`src/rtl/uart_io_ctrl.sv`:
```
// uart_io_ctrl: sequences exec-stage UART write/read requests onto a byte-wide PHY, with an RX FIFO.
// Optional macro UART_WORD_EN: each request moves 4 little-endian bytes instead of 1.
module uart_io_ctrl #(
    parameter int RX_AW = 4
) (
    input  logic             clk,
    input  logic             rstn,
    input  logic             wr_req,
    input  logic [31:0]      wr_data,
    output logic             wr_done,
    input  logic             rd_req,
    output logic             rd_done,
    output logic [31:0]      rd_data,
    output logic [7:0]       tx_data,
    output logic             tx_valid,
    input  logic             tx_ready,
    input  logic [7:0]       rx_data,
    input  logic             rx_valid,
    output logic [RX_AW:0]   rx_count,
    output logic             rx_overrun
);
    localparam int DEPTH = 2 ** RX_AW;
    localparam logic [RX_AW:0]   FULL_COUNT = (RX_AW + 1)'(DEPTH);
    localparam logic [RX_AW:0]   CNT_ONE    = (RX_AW + 1)'(1);
    localparam logic [RX_AW-1:0] PTR_ONE    = RX_AW'(1);
`ifdef UART_WORD_EN
    localparam int TX_W = 32;
`else
    localparam int TX_W = 8;
`endif

    typedef enum logic {T_IDLE = 1'b0, T_SEND = 1'b1} tx_state_t;
    typedef enum logic {R_IDLE = 1'b0, R_COLLECT = 1'b1} rx_state_t;

    tx_state_t         tx_state_r, tx_state_s;
    rx_state_t         rx_state_r, rx_state_s;
    logic [TX_W-1:0]   tx_buf_r;
    logic              tx_valid_r, wr_done_r;
    logic              tx_hs_s, tx_last_s;
    logic              rd_done_r, rx_overrun_r, rx_last_s;
    logic [31:0]       rd_data_r;
    logic [7:0]        mem_r [DEPTH];
    logic [RX_AW-1:0]  wptr_r, rptr_r;
    logic [RX_AW:0]    count_r;
    logic              full_s, pop_s, push_s;
    logic [7:0]        pop_byte_s;

`ifdef UART_WORD_EN
    logic [1:0]        tx_idx_r, rx_idx_r;
    logic [23:0]       asm_r;
    assign tx_last_s = (tx_idx_r == 2'd3);
    assign rx_last_s = (rx_idx_r == 2'd3);
`else
    logic              wr_data_unused_s;
    assign wr_data_unused_s = ^wr_data[31:8];
    assign tx_last_s = 1'b1;
    assign rx_last_s = 1'b1;
`endif

    assign full_s     = (count_r == FULL_COUNT);
    assign pop_s      = (rx_state_r == R_COLLECT) && (count_r != '0);
    assign push_s     = rx_valid && (!full_s || pop_s);
    assign pop_byte_s = mem_r[rptr_r];

    // TX next-state and handshake decode
    always_comb begin
        tx_state_s = tx_state_r;
        tx_hs_s    = 1'b0;
        case (tx_state_r)
            T_IDLE: begin
                if (wr_req) tx_state_s = T_SEND;
                else        tx_state_s = T_IDLE;
            end
            T_SEND: begin
                // tx_valid_r is high for the whole of T_SEND
                tx_hs_s = tx_ready;
                if (tx_ready && tx_last_s) tx_state_s = T_IDLE;
                else                       tx_state_s = T_SEND;
            end
            default: tx_state_s = T_IDLE;
        endcase
    end

    // TX state, byte buffer and registered TX outputs
    always_ff @(posedge clk or negedge rstn) begin
        if (!rstn) begin
            tx_state_r <= T_IDLE;
            tx_valid_r <= 1'b0;
            wr_done_r  <= 1'b0;
            tx_buf_r   <= '0;
`ifdef UART_WORD_EN
            tx_idx_r   <= 2'd0;
`endif
        end else begin
            tx_state_r <= tx_state_s;
            tx_valid_r <= (tx_state_s == T_SEND);
            wr_done_r  <= tx_hs_s && tx_last_s;
            if ((tx_state_r == T_IDLE) && wr_req) begin
                tx_buf_r <= wr_data[TX_W-1:0];
`ifdef UART_WORD_EN
                tx_idx_r <= 2'd0;
`endif
            end else if (tx_hs_s) begin
`ifdef UART_WORD_EN
                tx_buf_r <= {8'h00, tx_buf_r[31:8]};
                tx_idx_r <= tx_idx_r + 2'd1;
`else
                tx_buf_r <= tx_buf_r;
`endif
            end else begin
                tx_buf_r <= tx_buf_r;
            end
        end
    end

    // RX FIFO storage; contents are don't-care while the FIFO is empty
    always_ff @(posedge clk) begin
        if (push_s) begin
            mem_r[wptr_r] <= rx_data;
        end
    end

    // RX FIFO pointers, occupancy and sticky overrun
    always_ff @(posedge clk or negedge rstn) begin
        if (!rstn) begin
            wptr_r       <= '0;
            rptr_r       <= '0;
            count_r      <= '0;
            rx_overrun_r <= 1'b0;
        end else begin
            if (push_s) wptr_r <= wptr_r + PTR_ONE;
            if (pop_s)  rptr_r <= rptr_r + PTR_ONE;
            case ({push_s, pop_s})
                2'b10:   count_r <= count_r + CNT_ONE;
                2'b01:   count_r <= count_r - CNT_ONE;
                default: count_r <= count_r;
            endcase
            if (rx_valid && !push_s) rx_overrun_r <= 1'b1;
        end
    end

    // RX next-state decode
    always_comb begin
        rx_state_s = rx_state_r;
        case (rx_state_r)
            R_IDLE: begin
                if (rd_req) rx_state_s = R_COLLECT;
                else        rx_state_s = R_IDLE;
            end
            R_COLLECT: begin
                if (pop_s && rx_last_s) rx_state_s = R_IDLE;
                else                    rx_state_s = R_COLLECT;
            end
            default: rx_state_s = R_IDLE;
        endcase
    end

    // RX state, word assembly and registered read result
    always_ff @(posedge clk or negedge rstn) begin
        if (!rstn) begin
            rx_state_r <= R_IDLE;
            rd_done_r  <= 1'b0;
            rd_data_r  <= 32'h0000_0000;
`ifdef UART_WORD_EN
            rx_idx_r   <= 2'd0;
            asm_r      <= 24'h00_0000;
`endif
        end else begin
            rx_state_r <= rx_state_s;
            rd_done_r  <= pop_s && rx_last_s;
            if (pop_s) begin
`ifdef UART_WORD_EN
                // first popped byte ends up in rd_data[7:0]
                asm_r    <= {pop_byte_s, asm_r[23:8]};
                rx_idx_r <= rx_idx_r + 2'd1;
                if (rx_last_s) rd_data_r <= {pop_byte_s, asm_r};
`else
                rd_data_r <= {24'h00_0000, pop_byte_s};
`endif
            end
        end
    end

    assign wr_done    = wr_done_r;
    assign tx_valid   = tx_valid_r;
    assign tx_data    = tx_buf_r[7:0];
    assign rd_done    = rd_done_r;
    assign rd_data    = rd_data_r;
    assign rx_count   = count_r;
    assign rx_overrun = rx_overrun_r;

endmodule

```
`config.mk`:
```
export PLATFORM = ihp-sg13g2
export DESIGN_NAME = uart_io_ctrl
export DESIGN_NICKNAME = d
export VERILOG_FILES = /design/src/rtl/uart_io_ctrl.sv
export SDC_FILE = /design/constraint.sdc
export NUM_CORES = 1
export LEC_CHECK = 0
export BUFFER_PORTS_ARGS = -buffer_cell sg13g2_buf_2
export CAP_MARGIN = 10
export CORE_ASPECT_RATIO = 1.1
export CORE_MARGIN = 20
export CORE_UTILIZATION = 40
export CTS_CLUSTER_DIAMETER = 100
export DETAILED_ROUTE_END_ITERATION = 12
export GPL_ROUTABILITY_DRIVEN = 0
export PLACE_DENSITY = 0.67
export SYNTH_ARGS = -nofsm -noshare
export SYNTH_HDL_FRONTEND = slang
export SYNTH_SLANG_ARGS = --single-unit
```
`constraint.sdc`:
```
create_clock -name clk -period 2.29 [get_ports clk]
set_input_delay 0.5725 -clock clk [delete_from_list [all_inputs] [get_ports clk]]
set_output_delay 0.5725 -clock clk [all_outputs]
set_load 0.01 [all_outputs]
```
[Word level (Yosys, flattened, before mapping)]
Memory sizes are Yosys's and may differ from the RTL's. A register that Yosys moved wholly into a read port is not among the register bits.
Index checks and enable logic that the tools add are counted.
Storage, ports and cells
  logic and storage cells: 39
  memories: 1
  RAM bits: 128
  register bits: 26
  output and inout bits: 49
Operators by class
  equal/unequal tests: 3
  reductions and logical operators: 10
  muxes and demuxes: 10
  bitwise operators: 2
  add/subtract/negate cells: 4
Memory list
  mem_r: words 16, bits a word 8, read ports 1, clocked after Yosys merged registers in 1, wr ports 1, line 42  | logic [7:0] mem_r [DEPTH];
Operators by type and width (number)
  $pmux 5 s2: 1
  $add 4x1->4 const B: 2
  $mux 1: 7
  $add 5x1->5 const B: 1
  $eq 5x5->1 const B: 1
  $reduce_bool 5->1: 1
  $sub 5x1->5 const B: 1
  $logic_and 1x1->1: 4
  $pmux 1 s2: 2
  $logic_not 1->1: 3
  $eq 2x1->1 const B: 1
  $eq 2x2->1 const B: 1
  $not 1->1: 2
  $reduce_bool 2->1: 1
  $logic_or 1x1->1: 1

[Longest topological paths before layout]
Gate-level depths: netlist of the first run.
  word-level depth: 6
  gate-level depth with buffers: 7

[Least setup slack after synthesis of the first run]
Ideal clock, no wire load.
  path kind: input to register
  from: input rx_valid
  to: memory mem_r[15][0]
  setup slack: 0.905 ns
  arrival: 1.263 ns
  buffers on the path: 2
  cell stages on the path: 5
  cell sequence: buf_1 nand3_1 nor2b_1 buf_8 mux2_1
On the way
  cells in the longest elaborated chain, start to end: 3
Ends and longest elaborated chain
  start: declaration: line 18  | input logic rx_valid,
  $logic_and 1x1->1: line 62  | assign push_s = rx_valid && (!full_s || pop_s);
  $mux 1: line 118  | if (push_s) begin
  $mux 1 (implied by the code): line 119  | mem_r[wptr_r] <= rx_data;
  end: declaration: line 42
Every way passes these cells.

[Worst setup path in the final report of the first run]
  from: register count_r[3] (netlist: rx_count[3])
  to: memory mem_r[9][3]
On the way
  cells in the longest elaborated chain, start to end: 6
  elaborated cells on any way between the ends: 8
  those cells by class: 1 x eq/ne; 2 x mux; 5 x reduce/logical
Ends and longest elaborated chain
  start: declaration: line 44  | logic [RX_AW:0] count_r;
  start signal: assignment: line 134  | 2'b10: count_r <= count_r + CNT_ONE;
  start signal: assignment: line 135  | 2'b01: count_r <= count_r - CNT_ONE;
  start signal: assignment: line 136  | default: count_r <= count_r;
  $eq 5x5->1 / $reduce_bool 5->1 (equally long branches): line 60, 61
  $logic_not 1->1 / $logic_and 1x1->1 (equally long branches): line 62, 61
  $logic_or 1x1->1 (*): line 62
  $logic_and 1x1->1 (*): line 62
  $mux 1 (*): line 118
  $mux 1 (implied by the code) (*): line 119
Mark *: on every way between the ends. The rest lies on a longest branch, timed or not.

==> results of run 1 <==
[power by group through the flow]
stage               Combinational [mW]  Clock [mW]  Sequential, mW
finish                            2.89        3.00            6.19
global route                      3.12        3.16            6.30
CTS                               2.92        3.03            6.21
detailed placement                2.90           0            6.23
global placement                  2.85           0            6.17
floorplan                         2.49           0            6.00
[layer usage]
layer   vias up  wire (um)
Metal1     2285          -
Metal2     2051      13200
Metal3       62      10500
Metal4        0        564
Metal5        -          0
[worst max-delay path, cell delays in order (launching register included)]
cell	delay, ps
dfrbpq_1	240
nor4_2	390
and2_1	250
nor3_2	70
buf_1	280
mux2_1	210
[final cells by class]
| cell class | count | area share, % |
|---|---|---|
| clock buffers | 49 | 9.14 |
| flip-flops and latches | 162 | 48.2 |
| multi-input cells | 265 | 30.4 |
| inverters | 5 | 0.165 |
| tie cells | 152 | 6.71 |
| clock inverters | 2 | 0.0662 |
| repair buffers | 106 | 5.23 |
[per-stage QoR]
stage	total power [mW]	hold slack, ps
after floorplan	8.49	284
after global placement	9.02	278
after detailed placement	9.13	282
after CTS	12.2	290
after global routing	12.6	304
final	12.1	284
[sequential cells by signal (all words and copies together) (netlist names)]
signal and count:
rd_done 1, mem_r 128, rptr_r 4, wptr_r 4, rx_overrun 1, rx_count 5, wr_done 1, rx_state_r 1
tx_data 8, rd_data 8, tx_valid 1
[synthesized netlist by cell type]
master,number
nand3b_1,1
buf_1,48
o21ai_1,2
mux2_2,2
nor3_1,3
nand3_1,4
nand4_1,1
inv_1,5
or3_1,1
or4_1,1
nor3_2,1
nor2_1,7
buf_4,12
nor2b_1,10
xor2_1,3
dfrbpq_1,162
xnor2_1,8
nand2b_1,6
tiehi,1
buf_16,2
or2_1,1
a22oi_1,2
buf_2,9
mux2_1,146
a21oi_1,5
mux4_1,40
nor4_2,1
a21o_1,1
and2_1,3
buf_8,4
a21oi_2,5
nand2_1,11
tielo,1
[cells by family (layout without fill, tap and decap cells)]
kind of cell	after synthesis	in the layout	share of synthesized area, %
muxes	188	188	30.6
DFF	162	162	57.6
buffers and inverters	80	162	5.93
and+or+nand+nor	51	51	3.37
AOI/OAI and AO/OA	15	15	1.24
xor gates and xnor gates	11	11	1.16
other	2	152	0.105
[layout by cell type (no fill, tap or decap), types with 7 or more instances in the layout]
cell type / Yosys / routed
buf_2: 9 / 50
buf_8: 4 / 33
nor2b_1: 10 / 10
nand2_1: 11 / 11
nor2_1: 7 / 7
mux2_1: 146 / 146
xnor2_1: 8 / 8
dfrbpq_1: 162 / 162
buf_1: 48 / 56
mux4_1: 40 / 40
tiehi: 1 / 128
buf_16: 2 / 16
tielo: 1 / 24
inv_1: 5 / 7
[worst paths after layout]
kind	from	to	slack, ps	cells after the start
setup / recovery	rx_count[3]	mem_r[9][3]	730	5
hold / removal	rx_overrun	rx_overrun	280	1
setup reg to reg	rx_count[3]	mem_r[9][3]	730	5
hold reg to reg	rx_overrun	rx_overrun	280	1
max in group asynchronous	rstn	tx_data[5]	1400	3
min in group asynchronous	rstn	wptr_r[1]	410	1
==> reports/results.ini, run 1 <==
[status]
outcome = finished with violations
failing_checks = max-fanout violations

[floorplan]
die_height_um = 235
initial_utilization_pct = 41.3
core_um2 = 33400
placementRows = 50
nWellTaps = 0
die_outline_area_um2 = 50900
floorplan.die.width_um = 217
num_io_pins = 95

[sta]
post-route-period-util_pct = 68.1
skew_ps = 7.32
fin_ws_ps = 731
period_needed_ps = 1560
drv_fanout = 1
finalSetupViolations = 0
hold_viol_final = 0
worstMarginPinSlew_ps = 436
slew_viol_final = 0
timing.slew.headroom_pct = 82.6
setup_repair_after_global_routing_missed_its_margin = no
max_clk_rate_mhz = 642
fin_setup_tns_ps = 0

[final_layout]
cell_area_after_layout_um2 = 16400
fill_cells = 1786
fin_cells = 741
final_net_count = 787
register_area_um2 = 7940
finalCoreUtilization_pct = 49.3
multiInputGateArea_um2 = 5010
final_layout_size_suffix_gt1_share_pct = 14.6
antennaDiodeCount = 0
syn2layout_area_growth_pct = 19.4

[critical_path]
cp-start-kind = register
critical_path.max_fanout = 8
endpoint_kind = register
required_ps = 2540
arrival_ps = 1810
timing_worst_setup_path_type = register to register

[drt]
detail_route.wirelength_um = 24300
route.detailed.vias_per_inst = 5.94
dr.first_iter.drc_count = 159
drt-wirelength-per-cell_um = 32.8
remaining_drc_errors = 0
number_of_nets_with_antenna_violations_after_detailed_routing = 0
drt_pass_1_iters = 4
vias = 4398

[global_routing]
grt.metal4_usage_pct = 0.0263
global_route.overflow_total = 0
grtUsagemetal2_pct = 16.8
first_global_vias = 4854
grt_start_max_net_pins = 17
overall_global_routing_resource_usage_pct = 6.55
grt_first_pass_wirelength_um = 37100
grt_busiest_layer = Metal2
globalRoutemetal3Util_pct = 10.1
antenna_found_initial = 0

[synthesis]
avg_synthesized_cell_area_um2 = 27.1
yosysSeqAreaShare_pct = 57.6
synth_largest_area_cell = dfrbpq_1
synth.top_cell.area_share_pct = 57.6
yosysUniqueCellTypes = 33
synth.ff_latch_count = 162
yosys_warnings = 1
synth_cells = 509
netlist_area_um2 = 13800
ys_top_cells_by_area = dfrbpq_1 58%, mux2_1 19%, mux4_1 11%

[cts]
number_of_cts_inserted_buffers = 49
cts_hold_repair.buffers = 0
number_of_buffers_on_the_longest_clock_path = 3
cts_repair_resize_count = 0
clock-sinks = 162
ctsRootBufferMaster = buf_8
clkLatencyLatePin_ps = 370
ctsHtreeMaxLevel = 5
clkTransAtPathRegs_ps = 30
cts_setup_buffers = 0
tritoncts = built

[pwr]
power.ir.vdd_worst_mv = 11.4
p_int_mw = 9.58
switching_power_mw = 2.50
cellLeakagePower_nw = 1180
comb_power_share_pct = 23.9
p_sw_share_pct = 20.7
pwr-share-seq_pct = 51.2
powerDensity_nw_per_um2 = 735
power_frac_clock_pct = 24.8

[placed_design]
placed_cells = 690
placement.io_buffers = 46
place_ws_ps = 533
detailed_place_hpwl_um = 17500
placement.cell_area_um2 = 14900

[worst_hold_path]
worst_hold_path_type = register to register

[job]
cap_viol_max_count = 0

Note: power is estimated with default switching activity, not from simulation.
==> run 2, diff against run 1 <==
==> constraint.sdc (replaced) <==
create_clock -name clk -period 1.5 [get_ports clk]
set_input_delay 0.375 -clock clk [delete_from_list [all_inputs] [get_ports clk]]
set_output_delay 0.375 -clock clk [all_outputs]
set_load 0.01 [all_outputs]
==> run 2 against run 1 <==
Against the previous run:
- the flow still finishes with violations (max-fanout violations)
- wire length is essentially flat
- sequential share of layout area shrank 0.49 points
- hold slack lost 110 ps
- total power grew 54%
- die area is the same
- clock skew grew 0.53 ps
- via count shrank 1.3%
- sequential power grew 52%
- sequential cell count is the same
- critical path depth shrank 1
- worst setup slack lost 550 ps
- fmax grew 18%
- critical endpoint is now mem_r[9][6]
- highest routed layer unchanged
==> reports/results.ini, run 2 (synthesized netlist as in run 1, its figures left out) <==
[status]
outcome = finished with violations
failing_checks = max-fanout violations

[cts]
tritoncts = built
cts_repair_resize_count = 0  ; unchanged
ctsRootBufferMaster = buf_8
ctsHtreeMaxLevel = 5  ; unchanged
number_of_buffers_on_the_longest_clock_path = 3  ; unchanged
clock-sinks = 162  ; unchanged
clkTransAtPathRegs_ps = 30  ; about the same
cts_hold_repair.buffers = 0  ; unchanged
number_of_cts_inserted_buffers = 49  ; unchanged
clkLatencyLatePin_ps = 370  ; about the same
cts_setup_buffers = 0  ; unchanged

[pwr]
cellLeakagePower_nw = 1170  ; -0.59%
post-layout-total-power_mw = 18.6  ; +54%
powerDensity_nw_per_um2 = 1120  ; +52%
power.ir.vdd_worst_mv = 17.0  ; +49%

[critical_path]
r2r-start = rx_count[4]
timing.rr.end = mem_r[9][6]
required_ps = 1750  ; -790 ps
flop_to_flop_setup_slack_ps = 180  ; -550 ps
cp-start-kind = register
timing_worst_setup_path_type = register to register
critical_path.max_fanout = 8  ; unchanged
arrival_ps = 1570  ; -240 ps
endpoint = mem_r[9][6]
worstSetupStartpoint = rx_count[4]
worstRegToRegCells = 4  ; -1
endpoint_kind = register

[global_routing]
first_global_vias = 4885  ; +0.64%
grt_start_max_net_pins = 17  ; unchanged
global_route.overflow_total = 0  ; unchanged
antenna_found_initial = 0  ; unchanged
overall_global_routing_resource_usage_pct = 6.48  ; -0.074 points
grt_first_pass_wirelength_um = 36800  ; -0.81%

[floorplan]
core_um2 = 33400  ; unchanged
floorplan.die.width_um = 217  ; unchanged
nWellTaps = 0  ; unchanged
num_io_pins = 95  ; unchanged
die_outline_area_um2 = 50900  ; unchanged
initial_utilization_pct = 41.3  ; unchanged
die_height_um = 235  ; unchanged
placementRows = 50  ; unchanged

[drt]
detail_route.wirelength_um = 24300  ; about the same
remaining_drc_errors = 0  ; unchanged
drt_pass_1_iters = 4  ; unchanged
vias = 4342  ; -1.3%
route.detailed.vias_per_inst = 5.79  ; -2.5%
drt-wirelength-per-cell_um = 32.4  ; -1.2%
number_of_nets_with_antenna_violations_after_detailed_routing = 0  ; unchanged
dr.first_iter.drc_count = 129  ; -19%

[sta]
skew_ps = 7.86  ; +0.530 ps
max_clk_rate_mhz = 757  ; +18%
hold_viol_final = 0  ; unchanged
period_needed_ps = 1320  ; -237 ps
setup_repair_after_global_routing_missed_its_margin = no
slew_viol_final = 0  ; unchanged
worstMarginPinSlew_ps = 612  ; +176 ps
finalSetupViolations = 0  ; unchanged
finalHoldWorstSlack_ps = 175  ; -110 ps
drv_fanout = 1  ; unchanged
post-route-period-util_pct = 88.1  ; +20 points
timing.slew.headroom_pct = 75.6  ; -7.0 points

[final_layout]
syn2layout_area_growth_pct = 20.6
fill_cells = 1787  ; +0.056%
cell_area_after_layout_um2 = 16600  ; +1.0%
largest_register = mem_r
final_cell_mix = 162 x dfrbpq_1, 146 x mux2_1, 128 x tiehi
largest_register_ff_count = 128  ; unchanged
final_common_cell = dfrbpq_1
antennaDiodeCount = 0  ; unchanged
final_layout_size_suffix_gt1_share_pct = 16.5  ; +2.0 points
final_net_count = 796  ; +1.1%

[placed_design]
placement.io_buffers = 46  ; unchanged
placement.cell_area_um2 = 15100  ; +1.1%
detailed_place_hpwl_um = 17700  ; +1.2%

[worst_hold_path]
worst_hold_path_type = input pin to register

[job]
cap_viol_max_count = 0  ; unchanged

==> run 2: cell count changes in the layout (fill, tap and decap cells not counted) <==
cell   before  now
buf_4       0    3
buf_2      50   59
buf_1      56   49
buf_8      33   37
==> run 2: critical path, cell delays in order (launching register included) <==
cell      delay, ps
dfrbpq_1        210
nor2b_1         120
and2_1          110
nor3_2          500
mux2_1          270
==> run 2: cell type report <==
cell class,instances,area [um2],share of cell area (%)
Timing Repair Buffer,115,1030,6.19
Clock buffer,49,1500,9.05
Sequential cell,162,7940,47.8
Multi-Input combinational cell,265,5010,30.1
Inverter,5,27.2,0.164
Tie cell,152,1100,6.64
Clock inverter,2,10.9,0.0655
==> run 2: through the flow <==
stage               setup TNS, ps  utilization, %  setup WS, ps  cells
floorplan                       0               -           269    659
global placement            -25.7            45.2         -6.08    699
detailed placement           -146            45.2         -23.7    699
CTS                             0            49.8           142    750
global route                    0            49.8          76.5    750
finish                          0            49.8           178    750
==> run 2: worst min-delay path by stage <==
stage | from | end | cells after the start
global route | tx_ready | wr_done | 2
CTS | tx_ready | wr_done | 2
finish | tx_ready | wr_done | 2
global placement | rx_overrun | rx_overrun | 1
floorplan | wptr_r[0] | wptr_r[0] | 1
detailed placement | rx_overrun | rx_overrun | 1
==> run 2: routing by layer <==
layer | global-route usage [%] | wire length [um] | vias up
Metal5 | 0 | 0 | -
Metal4 | 0.00876 | 172 | 0
Metal3 | 10.3 | 10800 | 43
Metal2 | 16.4 | 13300 | 1992
Metal1 | - | - | 2307
==> run 2: report_power, final <==
part,total [mW],internal (mW),switching (mW)
registers,9.41,8.62,0.790
clock network,4.56,3.16,1.40
logic,4.59,2.95,1.64
total,18.6,14.7,3.83
==> run 3, diff against run 2 <==
--- a/config.mk
+++ b/config.mk
@@ -13,7 +13,7 @@
 export CTS_CLUSTER_DIAMETER = 100
 export DETAILED_ROUTE_END_ITERATION = 12
 export GPL_ROUTABILITY_DRIVEN = 0
-export PLACE_DENSITY = 0.67
+export PLACE_DENSITY = 0.69
 export SYNTH_ARGS = -nofsm -noshare
 export SYNTH_HDL_FRONTEND = slang
 export SYNTH_SLANG_ARGS = --single-unit
==> constraint.sdc (replaced) <==
create_clock -name clk -period 1.17 [get_ports clk]
set_input_delay 0.2925 -clock clk [delete_from_list [all_inputs] [get_ports clk]]
set_output_delay 0.2925 -clock clk [all_outputs]
set_load 0.01 [all_outputs]
==> run 3 against run 2 <==
Against the previous run:
- the run still ends with max-fanout violations unresolved
- non-clock buffer count grew 6
- worst setup slack worse by 150 ps
- die area is the same
- register-to-register slack got worse by 150 ps
- critical path type unchanged
==> reports/results.ini, run 3 (synthesized netlist as in run 1, its figures left out) <==
[critical_path]
critical_path.max_fanout = 6  ; -2
timing_worst_setup_path_type = register to register
required_ps = 1420  ; -330 ps
arrival_ps = 1390  ; -180 ps
timing.rr.end = mem_r[13][1]
slowest_stage = dfrbpq_1
crit_path_max_incr_delay_ps = 230  ; -270 ps
worstSetupStartpoint = rx_state_r
crit_chain = nor2b_2 -> a21oi_2 -> nor2b_1 -> buf_2 -> mux2_1
path_delay_family = simple AND/OR/NAND/NOR gates
total_buffers_and_inverters_traversed_by_the_critical_path = 1  ; +1
r2r-start = rx_state_r
worstRegToRegCells = 5  ; +1
endpoint_kind = register
flop_to_flop_setup_slack_ps = 30  ; -150 ps
cp-start-kind = register

[drt]
route.detailed.vias_per_inst = 5.77  ; -0.42%
dr.first_iter.drc_count = 127  ; -1.6%
drt_pass_1_iters = 4  ; unchanged
detail_route.wirelength_um = 24900  ; +2.4%
remaining_drc_errors = 0  ; unchanged
drt-wirelength-per-cell_um = 32.8  ; +1.4%
vias = 4370  ; +0.64%
number_of_nets_with_antenna_violations_after_detailed_routing = 0  ; unchanged

[status]
outcome = finished with violations
failing_checks = max-fanout violations

[placed_design]
place_ws_ps = -42.6  ; -18.9 ps
placement.io_buffers = 46  ; unchanged
detailed_place_hpwl_um = 17900  ; +1.2%
placed_cells = 705  ; +0.86%

[sta]
max_clk_rate_mhz = 880  ; +16%
period_needed_ps = 1140  ; -185 ps
slew_viol_final = 0  ; unchanged
skew_ps = 4.47  ; -3.38 ps
finalSetupViolations = 0  ; unchanged
setup_repair_after_global_routing_missed_its_margin = yes
hold_viol_final = 0  ; unchanged
worstMarginPinSlew_ps = 270  ; -342 ps
fin_ws_ps = 33.3  ; -145 ps
post-route-period-util_pct = 97.2  ; +9.0 points
drv_fanout = 1  ; unchanged
timing.slew.headroom_pct = 89.2  ; +14 points

[final_layout]
final_net_count = 802  ; +0.75%
final_cell_mix = 159 x dfrbpq_1, 146 x mux2_1, 128 x tiehi
final_common_cell = dfrbpq_1
syn2layout_area_growth_pct = 23.5
largest_register = mem_r
antennaDiodeCount = 0  ; unchanged
largest_register_ff_count = 128  ; unchanged
final_layout_size_suffix_gt1_share_pct = 20.3  ; +3.8 points
fin_cells = 758  ; +1.1%

[worst_hold_path]
hold_path.startpoint = tx_ready
hold_path_depth = 2  ; unchanged
worst_hold_path_type = input pin to register
min_to = wr_done

[floorplan]
placementRows = 50  ; unchanged
num_io_pins = 95  ; unchanged
core_um2 = 33400  ; unchanged
floorplan.die.width_um = 217  ; unchanged
initial_utilization_pct = 41.3  ; unchanged
die_outline_area_um2 = 50900  ; unchanged
nWellTaps = 0  ; unchanged
die_height_um = 235  ; unchanged

[cts]
number_of_buffers_on_the_longest_clock_path = 3  ; unchanged
ctsHtreeMaxLevel = 5  ; unchanged
tritoncts = built
clock-sinks = 162  ; unchanged
clkLatencyLatePin_ps = 370  ; about the same
number_of_cts_inserted_buffers = 49  ; unchanged
clkTransAtPathRegs_ps = 30  ; about the same
ctsRootBufferMaster = buf_8

[pwr]
p_sw_share_pct = 20.7  ; +0.10 points
power_frac_clock_pct = 24.3  ; -0.3 points
pwr-share-seq_pct = 49.4  ; -1.3 points
switching_power_mw = 5.04  ; +31%
power.ir.vdd_worst_mv = 10.2  ; -40%
p_int_mw = 19.2  ; +31%
cellLeakagePower_nw = 1170  ; -0.60%
powerDensity_nw_per_um2 = 1430  ; +28%
comb_power_share_pct = 26.2  ; +1.5 points

[job]
cap_viol_max_count = 0  ; unchanged

[global_routing]
antenna_found_initial = 0  ; unchanged
grt_start_max_net_pins = 17  ; unchanged
first_global_vias = 4935  ; +1.0%
global_route.overflow_total = 0  ; unchanged
overall_global_routing_resource_usage_pct = 6.61  ; +0.13 points
grt_first_pass_wirelength_um = 37200  ; +1.1%

==> run 3: cell types whose count changed in the layout (fill, tap and decap cells not counted), moves of 2 or more <==
| cell | change |
|---|---|
| buf_1 | -15 |
| buf_4 | +9 |
| buf_8 | +13 |
| dfrbpq_1 | -3 |
| dfrbpq_2 | +3 |
| nor2b_1 | -2 |
| nor2b_2 | +2 |
==> run 3: routing by layer <==
| metal | vias up | wire length, um | GRT usage, % |
|---|---|---|---|
| Metal1 | 2317 | - | - |
| Metal2 | 2019 | 13500 | 16.6 |
| Metal3 | 34 | 11100 | 10.4 |
| Metal4 | 0 | 280 | 0.166 |
| Metal5 | - | 0 | 0 |
==> run 3: worst max path at each step <==
stage                         to  slack, ps  cells past startpoint
floorplan            mem_r[9][0]        -20                      7
global placement     mem_r[2][6]        -30                      7
detailed placement   mem_r[2][2]        -40                      7
CTS                   rd_data[1]         -5                      5
global route         mem_r[5][1]        -20                      6
finish              mem_r[13][1]         30                      5
==> run 3: timing repair <==
item,CTS,global route
resized for setup,2,13
hold buffers,0,0
setup buffers,0,0
setup endpoints to repair,34,46
==> run 3: cell type report <==
type	count	area, um2
sequential	162	7940
fill	1719	16400
multi-input combinational	265	5020
clock inverter	2	10.9
timing repair buffer	121	1390
tie	152	1100
clock buffer	51	1520
inverter	5	27.2
==> run 3: power groups by stage <==
| stage | Sequential [mW] | Combinational (mW) | Clock (mW) |
|---|---|---|---|
| after detailed placement | 12.1 | 6.28 | 0 |
| after CTS | 12.0 | 6.34 | 5.94 |
| after global routing | 12.2 | 6.79 | 6.18 |
| final | 12.0 | 6.36 | 5.91 |
| after floorplan | 11.8 | 4.88 | 0 |
| after global placement | 11.9 | 6.17 | 0 |
==> run 3: stage by stage <==
step / TNS, ps / total power, mW / utilization [%] / hold slack, ps / instance area (um2)
after floorplan: -139 / 16.6 / - / 284 / 14900
after global placement: -180 / 18.1 / 46.1 / 278 / 15400
after detailed placement: -692 / 18.4 / 46.1 / 295 / 15400
after CTS: -4.96 / 24.3 / 50.7 / 57.0 / 16900
after global routing: -105 / 25.2 / 51.0 / 48.1 / 17000
final: 0 / 24.3 / 51.0 / 81.8 / 17000
==> run 3: worst reg2reg max path: stages (launching register included) <==
cell      delay, ps
dfrbpq_1        230
nor2b_2         110
a21oi_2         130
nor2b_1         170
buf_2           190
mux2_1          190
